### src/rtl/cpu_pkg.sv
// -----------------------------------------------------------------------------
// cpu_pkg
// Shared definitions for the 16-bit CPU: default datapath widths, the opcode
// field position, the HALT opcode and the fetch-stage state encoding.
// No ports (package).
// -----------------------------------------------------------------------------
package cpu_pkg;

    localparam int PC_WIDTH_DEFAULT    = 16;
    localparam int INSTR_WIDTH_DEFAULT = 16;

    // Opcode lives in the top nibble of every instruction.
    localparam int OPCODE_MSB = 15;
    localparam int OPCODE_LSB = 12;

    localparam logic [3:0] OPCODE_HALT = 4'hF;

    typedef enum logic [0:0] {
        FETCH_RUN  = 1'b0,
        FETCH_HALT = 1'b1
    } fetch_state_e;

    function automatic logic is_halt_opcode(input logic [3:0] opcode);
        return opcode == OPCODE_HALT;
    endfunction

endpackage

### src/rtl/fetch_pc_reg.sv
// -----------------------------------------------------------------------------
// fetch_pc_reg
// Program counter register for the fetch stage. Priority: reset, then
// redirect (target with bit 0 cleared), then advance by PC_STEP, else hold.
// The increment wraps modulo 2^PC_WIDTH.
//
// Ports:
//   clk      in   clock, rising edge
//   rst      in   synchronous active-high reset, loads RESET_PC
//   redirect in   load the aligned redirect target
//   target   in   redirect target, bit 0 is dropped
//   advance  in   step the PC by PC_STEP
//   pc       out  current program counter
// -----------------------------------------------------------------------------
module fetch_pc_reg
    import cpu_pkg::*;
#(
    parameter int                  PC_WIDTH = PC_WIDTH_DEFAULT,
    parameter logic [PC_WIDTH-1:0] RESET_PC = '0,
    parameter int                  PC_STEP  = 2
) (
    input  logic                clk,
    input  logic                rst,
    input  logic                redirect,
    input  logic [PC_WIDTH-1:0] target,
    input  logic                advance,
    output logic [PC_WIDTH-1:0] pc
);

    // Instructions are halfword aligned; masking keeps every target bit read.
    localparam logic [PC_WIDTH-1:0] ALIGN_MASK = ~PC_WIDTH'(1);
    localparam logic [PC_WIDTH-1:0] STEP       = PC_WIDTH'(PC_STEP);

    always_ff @(posedge clk) begin
        if (rst) begin
            pc <= RESET_PC;
        end else if (redirect) begin
            pc <= target & ALIGN_MASK;
        end else if (advance) begin
            pc <= pc + STEP;
        end
    end

endmodule

### src/rtl/instruction_fetch.sv
// -----------------------------------------------------------------------------
// instruction_fetch
// Fetch stage of the 16-bit CPU. Drives PC to InstructionMemory, captures the
// returned instruction plus its PC into an instruction register (IR), and
// offers the IR to decode over a valid/ready handshake. Redirects flush the
// IR and reload the PC.
//
// Handshake: IrValid/IrData/IrPC form a valid/ready source. A transfer (fire)
// happens on a rising edge where IrValid and IrReady are both high. Once
// IrValid is high, IrData/IrPC stay stable and IrValid stays high until fire,
// a redirect or reset; IrReady may be driven freely by decode.
//
// Optional feature (macro HALTED_FETCH_EN): capturing an opcode 4'hF moves the
// stage to HALT, which freezes the PC and stops captures until a redirect or
// reset. Without the macro, 4'hF is an ordinary instruction and Halted is 0.
//
// Ports:
//   Clock          in   clock, rising edge
//   Reset          in   synchronous active-high reset
//   PC             out  instruction memory address (PC register)
//   Instruction    in   instruction memory read data for PC
//   RedirectValid  in   branch/jump taken this cycle
//   RedirectTarget in   new PC, bit 0 forced to 0
//   IrValid        out  IR holds a valid instruction
//   IrReady        in   decode accepts the IR this cycle
//   IrData         out  registered instruction
//   IrPC           out  address IrData was fetched from
//   Halted         out  fetch stopped on HALT
//   FetchState     out  current fetch FSM state (observation only)
// -----------------------------------------------------------------------------
module instruction_fetch
    import cpu_pkg::*;
#(
    parameter int                  PC_WIDTH    = PC_WIDTH_DEFAULT,
    parameter int                  INSTR_WIDTH = INSTR_WIDTH_DEFAULT,
    parameter logic [PC_WIDTH-1:0] RESET_PC    = '0,
    parameter int                  PC_STEP     = 2
) (
    input  logic                   Clock,
    input  logic                   Reset,
    output logic [PC_WIDTH-1:0]    PC,
    input  logic [INSTR_WIDTH-1:0] Instruction,
    input  logic                   RedirectValid,
    input  logic [PC_WIDTH-1:0]    RedirectTarget,
    output logic                   IrValid,
    input  logic                   IrReady,
    output logic [INSTR_WIDTH-1:0] IrData,
    output logic [PC_WIDTH-1:0]    IrPC,
    output logic                   Halted,
    output fetch_state_e           FetchState
);

    logic         fire;
    logic         load;
    logic         capture;
    logic         advance;
    logic         valid_next;
    fetch_state_e state;
    fetch_state_e state_next;

    assign fire = IrValid & IrReady;
    assign load = !IrValid | fire;

    fetch_pc_reg #(
        .PC_WIDTH (PC_WIDTH),
        .RESET_PC (RESET_PC),
        .PC_STEP  (PC_STEP)
    ) u_pc_reg (
        .clk      (Clock),
        .rst      (Reset),
        .redirect (RedirectValid),
        .target   (RedirectTarget),
        .advance  (advance),
        .pc       (PC)
    );

    // State register. In the default build state_next is always RUN, so
    // HALT is unreachable and the flop reduces to a constant.
    always_ff @(posedge Clock) begin
        if (Reset) begin
            state <= FETCH_RUN;
        end else begin
            state <= state_next;
        end
    end

    always_comb begin
        state_next = state;
        valid_next = IrValid;
        capture    = 1'b0;
        advance    = 1'b0;
        if (RedirectValid) begin
            // Flush: whatever sits at the current PC is dropped, even if
            // decode is taking the IR this very cycle.
            state_next = FETCH_RUN;
            valid_next = 1'b0;
        end else if (state == FETCH_RUN) begin
            if (load) begin
                capture    = 1'b1;
                valid_next = 1'b1;
                advance    = 1'b1;
`ifdef HALTED_FETCH_EN
                // Keep PC pointing at the HALT so a later redirect or reset
                // is the only way forward.
                if (is_halt_opcode(Instruction[OPCODE_MSB:OPCODE_LSB])) begin
                    advance    = 1'b0;
                    state_next = FETCH_HALT;
                end
`endif
            end
        end else begin
            // HALT: hand the HALT instruction over, then sit empty.
            if (fire) begin
                valid_next = 1'b0;
            end
        end
    end

    // Instruction register.
    always_ff @(posedge Clock) begin
        if (Reset) begin
            IrValid <= 1'b0;
            IrData  <= '0;
            IrPC    <= '0;
        end else begin
            IrValid <= valid_next;
            if (capture) begin
                IrData <= Instruction;
                IrPC   <= PC;
            end
        end
    end

`ifdef HALTED_FETCH_EN
    assign Halted = (state == FETCH_HALT);
`else
    assign Halted = 1'b0;
`endif

    assign FetchState = state;

endmodule

### config.mk
export PLATFORM = ihp-sg13g2
export DESIGN_NAME = instruction_fetch
export DESIGN_NICKNAME = d
export VERILOG_FILES = /design/src/rtl/cpu_pkg.sv /design/src/rtl/fetch_pc_reg.sv /design/src/rtl/instruction_fetch.sv
export SDC_FILE = /design/constraint.sdc
export NUM_CORES = 1
export LEC_CHECK = 0
export BUFFER_PORTS_ARGS = -buffer_cell sg13g2_buf_2
export CORE_MARGIN = 20
export CORE_UTILIZATION = 51
export DETAILED_ROUTE_END_ITERATION = 16
export HOLD_SLACK_MARGIN = 0.1
export PLACE_DENSITY_LB_ADDON = 0.2
export SYNTH_ARGS = -nofsm -noshare
export SYNTH_HDL_FRONTEND = slang
export SYNTH_SLANG_ARGS = --single-unit
### constraint.sdc
create_clock -name Clock -period 1.4 [get_ports Clock]
set_clock_uncertainty 0.2 [all_clocks]
set_input_delay 0 -clock Clock [delete_from_list [all_inputs] [get_ports Clock]]
set_output_delay 0 -clock Clock [all_outputs]
set_load 0.01 [all_outputs]
==> impl_metrics.tcl, run 1 <==
set metrics [dict create \
    status "complete, no violations" \
    syn_area_mm2 0.004135 \
    coreArea_mm2 0.007804 \
    vias 2319 \
    drv_slew 0 \
    cts_setup_buffers 0 \
    regArea_mm2 0.002302 \
    ys.warnings.count 1 \
    track_usage 0.08598 \
    final_area_mm2 0.006098 \
    wl_metal3_mm 4.234 \
    crit_path_max_fanout 6 \
    synth_common_cells "nand2_1 (68), dfrbpq_1 (47), a21oi_1 (45)" \
    dr.first_iter.drc_count 162 \
    seq_area_frac_synth 0.5568 \
    syn_to_final_growth_pct 47.48 \
    die-area_mm2 0.01691 \
    synth_seq_cells 47 \
    wl_mm 10.24 \
    initial_core_util 0.5299 \
    htreeDepth 3 \
    wl_per_cell_um 22.96 \
    start_kind "primary input" \
    final_cells 446 \
    synthDistinctLibCells 26 \
    drc 0 \
    hold_class "flip-flop to flip-flop" \
    power.density_mw_per_mm2 459.0 \
    cts_tree "done" \
    finalCritPeriodShare 0.9619 \
    rrSetupSlack_ps 70 \
    grt_pass1_wl_mm 16.32 \
    ant_nets 0 \
    vdd_drop_max_mv 8.847 \
    antenna_found_initial 0 \
    p_leak_nw 144.8 \
    cts_buffer_depth 2 \
    hpwl_mm 7.670 \
    die_h_um 130.0 \
    place_inst 399 \
    clock_latency_ps 230 \
    post-place-ws_ps 119.3 \
    worst_slew_pin_slew_ps 271.9 \
    setup_viol 0 \
    rows 23 \
    final_util 0.7814 \
    taps 0 \
    grt_max_degree 9 \
    fin_ws_ps 53.37 \
    syn_area_per_cell_um2 16.28 \
    numCtsBuffers 9 \
    grt_overflow 0 \
    drv_fanout 0 \
    synth_top_area_share 0.5568 \
    portBuffers 81 \
    diodes 0 \
    gp_congestion 0.5335 \
    die_w_um 130.0 \
    fin_tns_setup_ps 0 \
    drv_cap 0 \
    placed_area_mm2 0.005338 \
    routed_via_density 5.200 \
    metal2_length_mm 5.694 \
    cts-root-buf "buf_4" \
    synth_most_common_cell "nand2_1" \
    multi_input_area_mm2 0.001677 \
    fmax_mhz 742.6 \
    fillers 357 \
    grt_pass1_vias 2502 \
    num_io_pins 87 \
    endpoint_kind "flip-flop" \
    relSlewSlack 0.8916 \
    clk_pin_slew_ps 50 \
    synth_area_leaders "dfrbpq_1 (56%), nand2_1 (12%), a21oi_1 (9.9%)" \
    postSynthCellCount 254 \
    arrival_ps 1260 \
    ys.flop_type "dfrbpq_1" \
    first_pass_iters 4 \
    synth_top_area_cell "dfrbpq_1" \
    wl_metal4_um 311 \
    cts.sinks 47 \
    critical_path_class "primary input to flip-flop" \
    layout-drive-gt1-share 0.2265 \
    worstPathRequired_ps 1310 \
    hold_viol_final 0 \
    period_minus_slack_ps 1347 \
    rsz0062_at_grt "no" \
    fin_nets 483 \
]
## metrics by stage
| step | hold WS (ps) | power, W |
|---|---|---|
| finish | 100.9 | 0.002799 |
| global route | 113.0 | 0.002900 |
| CTS | 101.2 | 0.002810 |
| detailed placement | -29.60 | 0.002231 |
| global placement | -31.02 | 0.002219 |
| floorplan | -94.24 | 0.002087 |
## worst paths after layout
kind,start,endpoint,cells past startpoint
max,RedirectValid,u_pc_reg.pc[2],7
min,IrPC[7],IrPC[7],2
max reg2reg,IrValid,u_pc_reg.pc[9],5
min reg2reg,IrPC[7],IrPC[7],2
## state kept, by name, indices dropped and copies added, names as in the netlist
| name | flops |
|---|---|
| IrPC | 15 |
| IrValid | 1 |
| u_pc_reg.pc | 15 |
| IrData | 16 |
## final cells by class
| cell class | instances | area share |
|---|---|---|
| clock buffer | 9 | 0.02142 |
| timing repair buffer | 152 | 0.2609 |
| inverter | 4 | 0.003570 |
| multi-input combinational | 182 | 0.2749 |
| sequential | 47 | 0.3776 |
| tie | 51 | 0.06070 |
| clock inverter | 1 | 0.0008926 |
## power breakdown
part,switching (W),total [W],internal [W]
Sequential,0.0000308,0.00193,0.00190
Clock,0.000281,0.000520,0.000238
Combinational,0.000177,0.000352,0.000174
Total,0.000489,0.00280,0.00231
## logic make-up (layout without fill, tap and decap cells)
kind of cell,after synthesis,after routing,synth area share
flops,47,47,0.5568
simple gates,124,124,0.2642
compound gates,52,52,0.1154
buf+inv,23,166,0.03905
other cells,2,51,0.003510
xor+xnor,6,6,0.02106
## placed cells by master (no fill, tap or decap)
cell | netlist | final
buf_2 | 1 | 84
nand2_1 | 68 | 68
dfrbpq_1 | 47 | 47
tiehi | 1 | 47
a21oi_1 | 45 | 45
dlygate4sd3_1 | 0 | 37
buf_1 | 18 | 31
nor2_1 | 11 | 11
buf_4 | 0 | 9
and4_1 | 7 | 7
or2_1 | 6 | 6
nor3_1 | 8 | 6
inv_1 | 4 | 5
nand4_1 | 5 | 5
xnor2_1 | 5 | 5
o21ai_1 | 5 | 5
nor4_1 | 4 | 4
nor4_2 | 4 | 4
tielo | 1 | 4
nor2b_1 | 3 | 3
and2_1 | 3 | 3
nand3_1 | 2 | 2
nor3_2 | 0 | 2
nand2b_2 | 0 | 1
nor2_2 | 1 | 1
a21o_1 | 1 | 1
a22oi_1 | 1 | 1
xor2_1 | 1 | 1
and3_1 | 1 | 1
## worst max-delay path, cell delays in order
cell and delay, ps:
dlygate4sd3_1 370, buf_2 110, inv_1 110, buf_1 140
nor2_1 50, nor3_1 90, dlygate4sd3_1 390
## layer usage
| metal | vias up | track usage | part of all wire |
|---|---|---|---|
| Metal1 | 1230 | - | - |
| Metal2 | 1028 | 0.2306 | 0.56 |
| Metal3 | 61 | 0.1270 | 0.41 |
| Metal4 | 0 | 0.0002769 | 0.030 |
| Metal5 | - | 0 | 0 |
## repair_timing
action,4_1_cts,5_1_grt
resized for setup,0,3
endpoints found under the hold margin,44,1
setup endpoints to repair,0,3
hold buffers,36,1
Power figures use the tool's default switching activity.
==> run 2, diff against run 1 <==
--- a/config.mk
+++ b/config.mk
@@ -7,10 +7,13 @@
 export LEC_CHECK = 0
 export BUFFER_PORTS_ARGS = -buffer_cell sg13g2_buf_2
 export CORE_MARGIN = 20
-export CORE_UTILIZATION = 51
+export CORE_UTILIZATION = 53
+export CTS_BUF_LIST = sg13g2_buf_8
 export DETAILED_ROUTE_END_ITERATION = 16
 export HOLD_SLACK_MARGIN = 0.1
 export PLACE_DENSITY_LB_ADDON = 0.2
+export SKIP_LAST_GASP = 1
 export SYNTH_ARGS = -nofsm -noshare
 export SYNTH_HDL_FRONTEND = slang
+export SYNTH_HIERARCHICAL = 1
 export SYNTH_SLANG_ARGS = --single-unit
==> run 2 against run 1 <==
- largest power group unchanged
- flip-flop and latch count is 1 higher
- design area is 12% higher
- wire length is 5.5% higher
- non-clock buffer count is 15 higher
- synthesized cell count is 3.1% lower
- critical path type is now flip-flop to flip-flop
- setup slack worse by 26 ps
- first-iteration DRC count is 31% lower
==> impl_metrics.tcl, run 2 <==
set metrics [dict create \
    cts_tree "done" \
    dr.first_iter.drc_count 112 \
    drc 0 \
    postSynthCellCount 246 \
    synth_common_cells "nor2b_1 (64), dfrbpq_1 (48), mux2_1 (29)" \
    initial_core_util 0.5702 \
    taps 0 \
    die-area_mm2 0.01771 \
    final_cells 458 \
    power.density_mw_per_mm2 479.0 \
    cpMaxStageDelayCell "dlygate4sd3_1" \
    ant_nets 0 \
    metal2_length_mm 6.027 \
    coreArea_mm2 0.008054 \
    layout-drive-gt1-share 0.2358 \
    track_usage 0.08550 \
    vias 2318 \
    synth_top_area_cell "dfrbpq_1" \
    grt_pass1_wl_mm 16.52 \
    cts_buffer_depth 2 \
    finalCritPeriodShare 0.9804 \
    drv_cap 0 \
    antenna_found_initial 0 \
    critical_path_class "flip-flop to flip-flop" \
    endpoint_kind "flip-flop" \
    wl_metal4_um 391 \
    rows 23 \
    worstPathRequired_ps 1250 \
    final_common_cell "buf_2" \
    die_h_um 133.1 \
    wl_per_cell_um 23.59 \
    ys.flop_type "dfrbpq_1" \
    final_area_mm2 0.006811 \
    cpPeakStageDelay_ps 380 \
    portBuffers 82 \
    gp_congestion 0.5145 \
    cp_top_family "buffers and inverters" \
    vdd_drop_max_mv 5.780 \
    syn_area_per_cell_um2 18.67 \
    seq_area_frac_synth 0.5121 \
    arrival_ps 1230 \
    synth_top_area_share 0.5121 \
    rsz0062_at_grt "yes" \
    crit_path_cell_trace "a21oi_2 > buf_1 > mux2_2 > dlygate4sd3_1" \
    die_w_um 133.1 \
    path_buf_inv 2 \
    syn_area_mm2 0.004592 \
    fin_nets 489 \
    p_leak_nw 138.1 \
    synth_seq_cells 48 \
    fmax_mhz 728.6 \
    relSlewSlack 0.9066 \
    synth_most_common_cell "nor2b_1" \
    clock_latency_ps 170 \
    routed_via_density 5.061 \
    start_kind "flip-flop" \
    syn_to_final_growth_pct 48.32 \
    grt_overflow 0 \
    synth_area_leaders "dfrbpq_1 (51%), nor2b_1 (13%), mux2_1 (11%)" \
    grt_max_degree 9 \
    top_regs "IrData (16), IrPC (16), u_pc_reg/pc (15)" \
    hpwl_mm 7.388 \
    ys.warnings.count 4 \
    status "complete, no violations" \
    layout_common_cells "buf_2 (86), nor2b_1 (64), dlygate4sd3_1 (50)" \
    placed_area_mm2 0.005726 \
    wl_metal3_mm 4.383 \
    hold_class "primary input to flip-flop" \
    drv_slew 0 \
    place_inst 390 \
    cts-root-buf "buf_8" \
    cts.sinks 48 \
    period_minus_slack_ps 1373 \
    drv_fanout 0 \
    grt_pass1_vias 2428 \
    setup_viol 0 \
    clk_pin_slew_ps 30 \
    fin_tns_setup_ps 0 \
    hold_viol_final 0 \
    synthDistinctLibCells 25 \
    crit_path_max_fanout 6 \
    worst_slew_pin_slew_ps 234.2 \
    numCtsBuffers 9 \
    wl_mm 10.80 \
    htreeDepth 3 \
    num_io_pins 87 \
    total_power_w 0.003263 \
    diodes 0 \
    first_pass_iters 4 \
]
-- run 2: power breakdown --
group          switching, W  internal, W
Sequential        0.0000361      0.00195
Combinational      0.000173     0.000253
Clock              0.000365     0.000488
Total              0.000575      0.00269
-- run 2: cells by family (layout without fill, tap and decap cells) --
group	count (synthesis)	count (layout)	share of synthesized area
muxes	32	32	0.1276
DFF	48	48	0.5121
and+or+nand+nor	95	95	0.1991
AOI/OAI and AO/OA	27	27	0.05452
buffers and inverters	25	190	0.05294
xor gates and xnor gates	15	15	0.04741
other	4	51	0.006322
-- run 2: per-layer routing --
metal / part of all wire / GRT usage
Metal2: 0.56 / 0.2371
Metal4: 0.036 / 0
Metal5: 0 / 0
Metal3: 0.41 / 0.1200
-- run 2: cell type report --
type / count / area, µm²
clock buffer: 9 / 212.3
inverter: 7 / 47.17
sequential: 48 / 2353
fill: 279 / 1243
tie: 51 / 370.1
multi-input combinational: 169 / 1969
timing repair buffer: 167 / 1822
clock inverter: 7 / 38.10
-- run 2: per-stage QoR --
stage	util	worst slack [ps]	hold slack (ps)
after floorplan	-	-18.59	-147.3
after global placement	0.7110	117.1	-18.99
after detailed placement	0.7110	82.19	-14.99
after CTS	0.8434	29.29	47.21
after global routing	0.8457	-10.91	108.8
final	0.8457	27.43	97.14
-- run 2: worst paths after layout --
check	startpoint	end	slack, ps	cells past startpoint
setup / recovery	IrValid	IrData[12]	30	4
hold reg to reg	IrPC[11]	IrPC[11]	180	2
hold / removal	RedirectValid	u_pc_reg/pc[1]	100	6
setup reg to reg	IrValid	IrData[12]	30	4
-- run 2: worst register-to-register path: stages, from the launching register on --
cell	delay (ps)
dfrbpq_2	180
a21oi_2	80
buf_1	190
mux2_2	220
dlygate4sd3_1	380
-- run 2: what timing repair did --
item	4_1_cts	5_1_grt
endpoints found under the hold margin	38	0
endpoints found under the setup margin	0	6
gates resized for setup	0	2
setup buffers	0	2
hold buffers	50	0
==> run 3, diff against run 2 <==
--- a/config.mk
+++ b/config.mk
@@ -6,6 +6,7 @@
 export NUM_CORES = 1
 export LEC_CHECK = 0
 export BUFFER_PORTS_ARGS = -buffer_cell sg13g2_buf_2
+export CORE_ASPECT_RATIO = 0.75
 export CORE_MARGIN = 20
 export CORE_UTILIZATION = 53
 export CTS_BUF_LIST = sg13g2_buf_8
==> run 3 against run 2 <==
- flip-flop and latch count is the same
- design area grew 2.2%
- first-iteration DRC count shrank 24%
- critical path depth grew 1
- register-to-register slack gained 50 ps
- die area grew 0.44%
- clock-buffer cell count is the same
- critical path type unchanged
- critical endpoint is now u_pc_reg/pc[11]
- largest cell class unchanged
==> impl_metrics.tcl, run 3 (same netlist as run 2, synthesis figures left out) <==
set metrics [dict create \
    rrSetupSlack_ps 80 \
    routed_via_density 4.963 \
    regToRegStartpoint "u_pc_reg/pc[7]" \
    initial_core_util 0.5675 \
    hold_class "primary input to flip-flop" \
    relSlewSlack 0.9094 \
    gr-usage-metal3 0.1270 \
    hold_viol_final 0 \
    fmax_mhz 754.9 \
    critPathLaunch "u_pc_reg/pc[7]" \
    taps 0 \
    top_regs "IrData (16), IrPC (16), u_pc_reg/pc (15)" \
    drv_slew 0 \
    die_w_um 147.5 \
    clk_pin_slew_ps 30 \
    dr.first_iter.drc_count 85 \
    cts.sinks 48 \
    diodes 0 \
    vdd_drop_max_mv 5.865 \
    placed_area_mm2 0.005710 \
    grt_overflow 0 \
    grt_use_metal4 0.001876 \
    rsz0062_at_grt "no" \
    wl_metal3_mm 4.556 \
    portBuffers 82 \
    coreArea_mm2 0.008092 \
    crit_path_cell_trace "nand4_1 > buf_1 > nor4_2 > xnor2_1 > a21oi_1" \
    num_io_pins 87 \
    p_clk_frac 0.259 \
    total_power_w 0.003275 \
    syn_to_final_growth_pct 51.52 \
    worstHoldStart "RedirectValid" \
    drv_fanout 0 \
    critical_path_class "flip-flop to flip-flop" \
    cts_buffer_depth 2 \
    setup_viol 0 \
    gp_congestion 0.5288 \
    fin_nets 496 \
    die_h_um 120.6 \
    comb_power_share 0.135 \
    layout-drive-gt1-share 0.2323 \
    first_pass_iters 4 \
    cpMaxStageDelayCell "dfrbpq_1" \
    track_usage 0.08754 \
    globalRoutemetal2Util 0.2367 \
    wl_per_cell_um 24.12 \
    drv_cap 0 \
    die-area_mm2 0.01779 \
    grt_pass1_wl_mm 17.09 \
    status "complete, no violations" \
    p_seq_frac 0.605 \
    switching_share 0.1749 \
    p_leak_nw 137.6 \
    grt_max_degree 9 \
    drc 0 \
    finalCritPeriodShare 0.9462 \
    htreeDepth 3 \
    layout_common_cells "buf_2 (87), nor2b_1 (64), dlygate4sd3_1 (60)" \
    clock_latency_ps 170 \
    rows 20 \
    fin_tns_setup_ps 0 \
    vias 2308 \
    start_kind "flip-flop" \
    fillers 261 \
    period_minus_slack_ps 1325 \
    final_area_mm2 0.006958 \
    grt_busiest_layer "Metal2" \
    wl_mm 11.21 \
    power.density_mw_per_mm2 470.6 \
    grt_pass1_vias 2447 \
    wl_metal4_um 371 \
    ant_nets 0 \
    arrival_ps 1170 \
    worst_slew_pin_slew_ps 227.1 \
    cts_tree "done" \
    worstPathRequired_ps 1250 \
    cts-root-buf "buf_8" \
    final_common_cell "buf_2" \
    switchingPower_w 0.0005728 \
    numCtsBuffers 9 \
    hpwl_mm 7.534 \
    p_int_w 0.002702 \
    endpoint_kind "flip-flop" \
    metal2_length_mm 6.282 \
    antenna_found_initial 0 \
    cpPeakStageDelay_ps 240 \
    crit_path_max_fanout 5 \
]
## run 3: cell count changes in the layout (fill, tap and decap cells not counted), sizes merged
cell         change
buf              -3
dlygate4sd3     +10
## run 3: timing repair
item                                   in CTS  in global routing
gates resized for setup                     0                  2
setup buffers                               0                  1
setup endpoints to repair                   0                 18
endpoints found under the hold margin      38                  0
hold buffers                               60                  0
## run 3: worst max-delay path, delay by kind of cell (launching register included)
kind,cells,cell delay [ps]
AO/OA/AOI/OAI,1,80
buffers and inverters,1,190
XOR/XNOR,1,120
AND/OR/NAND/NOR,2,370
flip-flops,1,240
## run 3: layout make-up
type | instances | area, µm² | share of cell area
inverter | 7 | 43.55 | 0.006258
tie | 51 | 370.1 | 0.05319
multi-input combinational | 169 | 1969 | 0.2829
clock buffer | 9 | 212.3 | 0.03051
sequential | 48 | 2353 | 0.3382
timing repair buffer | 174 | 1972 | 0.2834
clock inverter | 7 | 38.10 | 0.005476
## run 3: worst paths after layout
check / to / depth (start not counted)
setup reg to reg: u_pc_reg/pc[11] / 5
hold reg to reg: IrPC[8] / 2
hold / removal: u_pc_reg/pc[14] / 7
setup / recovery: u_pc_reg/pc[11] / 5
## run 3: power groups by stage
| stage | logic, W | registers (W) | clock network, W |
|---|---|---|---|
| finish | 0.000443 | 0.00198 | 0.000850 |
| global placement | 0.000319 | 0.00200 | 0 |
| detailed placement | 0.000327 | 0.00200 | 0 |
| CTS | 0.000433 | 0.00198 | 0.000856 |
| global route | 0.000480 | 0.00199 | 0.000903 |
| floorplan | 0.000187 | 0.00201 | 0 |
## run 3: per-layer routing
metal	share of wire	up-vias
Metal1	-	1241
Metal2	0.56	1008
Metal3	0.41	57
Metal4	0.033	2
Metal5	0.00027	-
## run 3: through the flow
step	hold slack [ps]	setup slack [ps]	utilization	instances
floorplan	-147.3	-18.59	-	293
global placement	-11.02	85.78	0.7056	388
detailed placement	-7.953	49.94	0.7056	388
CTS	50.53	30.01	0.8576	464
global route	115.7	21.96	0.8599	465
finish	86.72	75.26	0.8599	465
